**src/rtl/ev_window_cnt.sv**
```systemverilog
// Window tick counter; compares report on the tick being decided at this edge.
module ev_window_cnt #(
  parameter int unsigned MIN_DLY = 1,
  parameter int unsigned MAX_DLY = 15
) (
  input  logic       clk,
  input  logic       rst_n,
  input  logic       clr,
  input  logic       en,
  output logic [7:0] k,
  output logic       in_win,
  output logic       at_max
);

  logic [7:0] k_q;
  logic [8:0] tick;

  // The register holds the last completed tick; the edge now arriving is tick k_q+1.
  assign tick   = {1'b0, k_q} + 9'd1;
  assign in_win = (tick >= 9'(MIN_DLY)) && (tick <= 9'(MAX_DLY));
  assign at_max = (tick == 9'(MAX_DLY));
  assign k      = k_q;

  always_ff @(posedge clk) begin
    if (!rst_n || clr) begin
      k_q <= '0;
    end else if (en) begin
      k_q <= tick[7:0];
    end
  end

endmodule

```
**config.mk**
```make
export PLATFORM = asap7
export DESIGN_NAME = ev_window_cnt
export DESIGN_NICKNAME = d
export VERILOG_FILES = /design/src/rtl/ev_window_cnt.sv
export SDC_FILE = /design/constraint.sdc
export NUM_CORES = 1
export LEC_CHECK = 0
export ABC_AREA = 0
export BUFFER_PORTS_ARGS = -buffer_cell BUFx2_ASAP7_75t_R
export CELL_PAD_IN_SITES_DETAIL_PLACEMENT = 0
export CELL_PAD_IN_SITES_GLOBAL_PLACEMENT = 1
export CORE_AREA = 2.5 2.5 6.6 6.8
export CORNER = BC
export DETAILED_ROUTE_END_ITERATION = 10
export DIE_AREA = 0 0 9.1 9.3
export GPL_TIMING_DRIVEN = 0
export HOLD_SLACK_MARGIN = 5.0
export MAX_ROUTING_LAYER = M5
export PLACE_DENSITY = 0.7
export REMOVE_ABC_BUFFERS = 1
export SLEW_MARGIN = 15
export SYNTH_ARGS = -nofsm -noshare
export SYNTH_HDL_FRONTEND = slang
export SYNTH_SLANG_ARGS = --single-unit
```
**constraint.sdc**
```tcl
# times in ps, capacitances in fF
create_clock -name clk -period 394 [get_ports clk]
set_input_delay 39.4 -clock clk [delete_from_list [all_inputs] [get_ports clk]]
set_output_delay 39.4 -clock clk [all_outputs]
set_load 0.5 [all_outputs]
```
==> impl_metrics.yaml, run 1 <==
run_status:
  status: "finished clean"
sta:
  hold_violations: 0
  worst_pin_slew_ps: 41.0
  timing.final.setup_violations: 0
  setup-tns-final_ps: 0
  maxSlewHeadroom_pct: 87.2
  final_min_period_over_clock_period_pct: 47.6
  unrepaired_setup_endpoints_after_global_routing: "no"
  period_needed_ps: 187
  finClkSkew_ps: 1.29
  clock.fmax_mhz: 5330
  final_max_slew_viol_count: 0
clock_tree:
  cts.clk_slew.worst_paths_ps: 12
  cts-hold-fix-buffers: 0
  cts_tree: "built"
  post_cts.resized_instances: 0
  worst_skew_pair.late_latency_ps: 28
  tritoncts.num_buffers: 3
  clock_path_buffers: 2
  cts.repair_timing.setup_buffer_count: 0
  cts-root-buf: "BUFx2_ASAP7_75t_R"
  h-tree-depth: 1
  clock_sinks: 8
setup_path:
  worst-path-max-fanout: 5
  critical_path_class: "flop to primary output"
  critical_path.endpoint_type: "primary output"
  worst-endpoint-required_ps: 355
  critPathArrivalTime_ps: 148
  start_kind: "flop"
final_layout:
  fillers: 114
  finish.net_count: 66
  layout.area.seq_sq_um: 2.33
  stdcell_area_sq_um: 7.48
  largest_reg_flops: 8
  final_layout_size_suffix_gt1_share_pct: 40.0
  n_antenna_cell: 0
  syn_to_final_growth_pct: 37.5
  area_taken_by_multi_input_logic_gates_sq_um: 2.67
synthesis:
  yosys-top-cells-count: "INVx1_ASAP7_75t_R (10), DFFHQNx1_ASAP7_75t_R (8), AND3x1_ASAP7_75t_R (4)"
  synth_area_leaders: "DFFHQNx1_ASAP7_75t_R (43%), INVx1_ASAP7_75t_R (8.0%), AND3x1_ASAP7_75t_R (6.4%)"
  synthDistinctLibCells: 16
  postSynthAreaPerCell_sq_um: 0.124
  synthArstFlopShare_pct: 0
  yosysSeqAreaShare_pct: 42.9
  ys_ff_latch: 8
  proportion_of_netlist_area_held_by_the_largest_area_contributor_pct: 42.9
  post-synth-top-count-cell: "INVx1_ASAP7_75t_R"
  dominantRegCellSynth: "DFFHQNx1_ASAP7_75t_R"
  netlist.top_cell.by_area: "DFFHQNx1_ASAP7_75t_R"
  postSynthCellCount: 44
  yosysWarningCount: 1
  post_synth_instance_area_sq_um: 5.44
drt:
  routed_wirelength_microns: 115
  drtIter0Drc: 26
  route.detailed.drc: 0
  post_drt_via_cell_ratio: 4.61
  num_vias: 415
  drtAntennaViolNets: 0
  drt-wirelength-per-cell_microns: 1.28
  first_pass_detailed_route_iteration_total: 3
floorplanning:
  die_y_microns: 9.30
  rows: 15
  design.die.area_sq_um: 84.6
  starting_density_of_the_core_pct: 33.2
  io_pins: 14
  die-width_microns: 9.10
  area_of_the_core_sq_um: 16.4
grt:
  maximum_number_of_pins_on_one_net_before_global_route_repair: 9
  via_count_of_the_first_global_routing_pass: 393
  wire_length_of_the_first_global_routing_pass_microns: 185
  track_usage_pct: 2.46
  overflow: 0
pwr:
  leakage_uw: 0.00438
  power.total_uw: 55.1
  peak_vdd_ir_uv: 1440
  p_per_area_nw_per_um2: 7360
place:
  dpl_cell_area_sq_um: 7.26
  place.detailed.hpwl_microns: 98.6
  port_buffers: 13
  gp_routability_congestion: 0.486
worst_hold_path:
  min_path_type: "input pin to flop"
run:
  cap_viol_max_count: 0
## report_power, final
| group | internal [uW] | switching [uW] |
|---|---|---|
| clock | 10.2 | 10.4 |
| sequential | 31.0 | 0.437 |
| combinational | 1.54 | 1.49 |
| total | 42.7 | 12.4 |
## worst max-delay path: stages (launching register included)
cell                  delay, ps
DFFHQNx1_ASAP7_75t_R         48
AND4x1_ASAP7_75t_R           28
AND5x1_ASAP7_75t_R           30
BUFx2_ASAP7_75t_R            14
## kinds of logic after synthesis
group	count (synthesis)	share of synthesized area [%]
flip-flops	8	42.9
AND/OR/NAND/NOR	18	31.4
XOR/XNOR	2	6.17
buffers and inverters	10	8.04
AO/OA/AOI/OAI	6	11.5
## cell usage in the layout, fill, tap and decap left out, drive strengths merged
| master | instances |
|---|---|
| AND2 | 3 |
| AND3 | 5 |
| BUF | 16 |
| XNOR2 | 2 |
| INV | 10 |
| AND5 | 1 |
| OA21 | 3 |
| OR4 | 1 |
| NAND2 | 2 |
| OR3 | 3 |
| OR5 | 2 |
| DFFHQN | 8 |
| AND4 | 1 |
| AO21 | 1 |
| OAI21 | 2 |
## metrics by stage
step	utilization, %	instances	setup WS (ps)	hold slack, ps
after floorplan	-	44	234	45.0
after global placement	44.3	87	228	50.0
after detailed placement	44.3	87	228	49.9
after CTS	45.6	90	205	28.3
after global routing	45.6	90	200	27.6
final	45.6	90	207	28.9
## layout make-up
type	instances	area share, %
well taps	30	11.7
inverters	10	5.85
repair buffers	13	12.7
clock buffers	3	2.92
multi-input cells	26	35.7
flip-flops and latches	8	31.2
## path summary, 6_finish.rpt
kind	startpoint	end	slack, ps	cells after the start
setup / recovery	k[4]$_SDFFE_PP0P_	at_max	207	3
hold / removal	en	k[0]$_SDFFE_PP0P_	29	2
setup reg to reg	k[3]$_SDFFE_PP0P_	k[7]$_SDFFE_PP0P_	231	4
hold reg to reg	k[5]$_SDFFE_PP0P_	k[5]$_SDFFE_PP0P_	50	2
## metal layers
metal | vias to the layer above | GRT usage, % | routed length, microns
M1 | 179 | - | -
M7 | - | - | 0
M4 | 11 | 1.14 | 14
M3 | 17 | 2.54 | 41
M2 | 208 | 3.50 | 42
M6 | 0 | - | 0
M5 | 0 | 2.49 | 16
(Power assumes the default switching activity.)
==> inputs of run 2 (changes only) <==
--- a/config.mk
+++ b/config.mk
@@ -9,14 +9,14 @@
 export BUFFER_PORTS_ARGS = -buffer_cell BUFx2_ASAP7_75t_R
 export CELL_PAD_IN_SITES_DETAIL_PLACEMENT = 0
 export CELL_PAD_IN_SITES_GLOBAL_PLACEMENT = 1
-export CORE_AREA = 2.5 2.5 6.6 6.8
+export CORE_MARGIN = 2.5
+export CORE_UTILIZATION = 32
 export CORNER = BC
 export DETAILED_ROUTE_END_ITERATION = 10
-export DIE_AREA = 0 0 9.1 9.3
 export GPL_TIMING_DRIVEN = 0
 export HOLD_SLACK_MARGIN = 5.0
 export MAX_ROUTING_LAYER = M5
-export PLACE_DENSITY = 0.7
+export PLACE_DENSITY = 0.71
 export REMOVE_ABC_BUFFERS = 1
 export SLEW_MARGIN = 15
 export SYNTH_ARGS = -nofsm -noshare
==> constraint.sdc (replaced) <==
# times in ps, capacitances in fF
create_clock -name clk -period 170 [get_ports clk]
set_input_delay 17 -clock clk [delete_from_list [all_inputs] [get_ports clk]]
set_output_delay 17 -clock clk [all_outputs]
set_load 0.5 [all_outputs]
==> run 2 against run 1 <==
Utilization grew 2.9 points. Cell area shrank 0.78%. Clock skew shrank 0.20 ps.
==> impl_metrics.yaml, run 2 (synthesized netlist as in run 1, its figures left out) <==
sta:
  hold_violations: 0
  worst_pin_slew_ps: 41.8
  timing.final.setup_violations: 0
  finClkSkew_ps: 1.10
  final_min_period_over_clock_period_pct: 96.6
  period_needed_ps: 164
  clock.fmax_mhz: 6090
  timing.hold.ws_ps: 6.68
  setup-tns-final_ps: 0
  maxSlewHeadroom_pct: 86.9
  final_max_slew_viol_count: 0
  unrepaired_setup_endpoints_after_global_routing: "no"
clock_tree:
  h-tree-depth: 1
  cts-root-buf: "BUFx2_ASAP7_75t_R"
  cts.clk_slew.worst_paths_ps: 11
  tritoncts.num_buffers: 3
  clock_path_buffers: 2
  clock_sinks: 8
  post_cts.resized_instances: 0
  cts.repair_timing.setup_buffer_count: 0
  worst_skew_pair.late_latency_ps: 27
  cts-hold-fix-buffers: 0
  cts_tree: "built"
drt:
  post_drt_via_cell_ratio: 4.59
  drtAntennaViolNets: 0
  num_vias: 404
  drtIter0Drc: 10
  routed_wirelength_microns: 113
  drt-wirelength-per-cell_microns: 1.28
  route.detailed.drc: 0
  first_pass_detailed_route_iteration_total: 3
final_layout:
  layout.area.seq_sq_um: 2.33
  n_antenna_cell: 0
  largest_reg_flops: 8
  final_common_cell: "BUFx2_ASAP7_75t_R"
  syn_to_final_growth_pct: 36.5
  final_core_util_pct: 48.5
  stdcell_area_sq_um: 7.42
  area_taken_by_multi_input_logic_gates_sq_um: 2.67
  fillers: 89
  finish.net_count: 66
  final_layout_size_suffix_gt1_share_pct: 40.0
  final_cell_mix: "BUFx2_ASAP7_75t_R (16), INVx1_ASAP7_75t_R (10), DFFHQNx1_ASAP7_75t_R (8)"
floorplanning:
  area_of_the_core_sq_um: 15.3
  die_y_microns: 9.12
  io_pins: 14
  starting_density_of_the_core_pct: 35.5
  design.die.area_sq_um: 83.2
  die-width_microns: 9.12
  rows: 14
run_status:
  status: "finished clean"
pwr:
  p_per_area_nw_per_um2: 17000
  leakage_uw: 0.00438
  peak_vdd_ir_uv: 3010
setup_path:
  critical_path.endpoint_type: "primary output"
  cp-startpoint: "k[4]$_SDFFE_PP0P_"
  path_delay_family: "simple AND/OR/NAND/NOR gates"
  critical_path_class: "flop to primary output"
  worst-path-max-fanout: 5
  start_kind: "flop"
  worst-endpoint-required_ps: 153
  crit_path_max_incr_delay_ps: 48
  worstReg2RegStart: "k[3]$_SDFFE_PP0P_"
  critPathArrivalTime_ps: 147
  slowest_stage: "DFFHQNx1_ASAP7_75t_R"
  cp_cell_sequence: "AND4x1 > AND5x1 > BUFx2"
  timing.critical_path.buf_inv: 1
grt:
  maximum_number_of_pins_on_one_net_before_global_route_repair: 9
  via_count_of_the_first_global_routing_pass: 390
  overflow: 0
  track_usage_pct: 2.27
  wire_length_of_the_first_global_routing_pass_microns: 179
worst_hold_path:
  hold_path_origin: "en"
  min_path_type: "input pin to flop"
place:
  place.detailed.hpwl_microns: 99.2
  port_buffers: 13
  dpl_cell_area_sq_um: 7.20
  gp_routability_congestion: 0.462
run:
  cap_viol_max_count: 0
run 2: cell type report:
| class | count | area share [%] |
|---|---|---|
| Inverter | 10 | 5.89 |
| Clock buffer | 3 | 2.95 |
| Tap cell | 28 | 11.0 |
| Multi-Input combinational cell | 26 | 36.0 |
| Sequential cell | 8 | 31.4 |
| Timing Repair Buffer | 13 | 12.8 |
run 2: worst paths after layout:
check | cells past startpoint | slack [ps] | endpoint
worst min-delay path | 2 | 7 | k[0]$_SDFFE_PP0P_
worst min register to register | 2 | 50 | k[3]$_SDFFE_PP0P_
worst max-delay path | 3 | 6 | at_max
worst max register to register | 4 | 10 | k[7]$_SDFFE_PP0P_
run 2: report_power, final:
part / total (uW) / internal [uW] / switching (uW)
clock: 46.4 / 23.6 / 22.8
sequential: 72.9 / 71.9 / 1.03
combinational: 6.96 / 3.58 / 3.38
total: 126 / 99.0 / 27.2
run 2: routing by layer:
| layer | GRT usage [%] | vias to the layer above | wire (microns) |
|---|---|---|---|
| M7 | - | - | 0 |
| M6 | - | 0 | 0 |
| M5 | 0.573 | 0 | 5 |
| M4 | 1.56 | 11 | 9 |
| M3 | 3.18 | 19 | 51 |
| M2 | 3.29 | 193 | 46 |
| M1 | - | 181 | - |
run 2: per-stage QoR:
step | total power [uW] | std cells | setup slack, ps
final | 126 | 88 | 5.83
after global routing | 132 | 88 | 0.388
after CTS | 128 | 88 | 4.14
after detailed placement | 82.1 | 85 | 4.96
after global placement | 82.1 | 85 | 5.38
after floorplan | 79.1 | 44 | 9.79
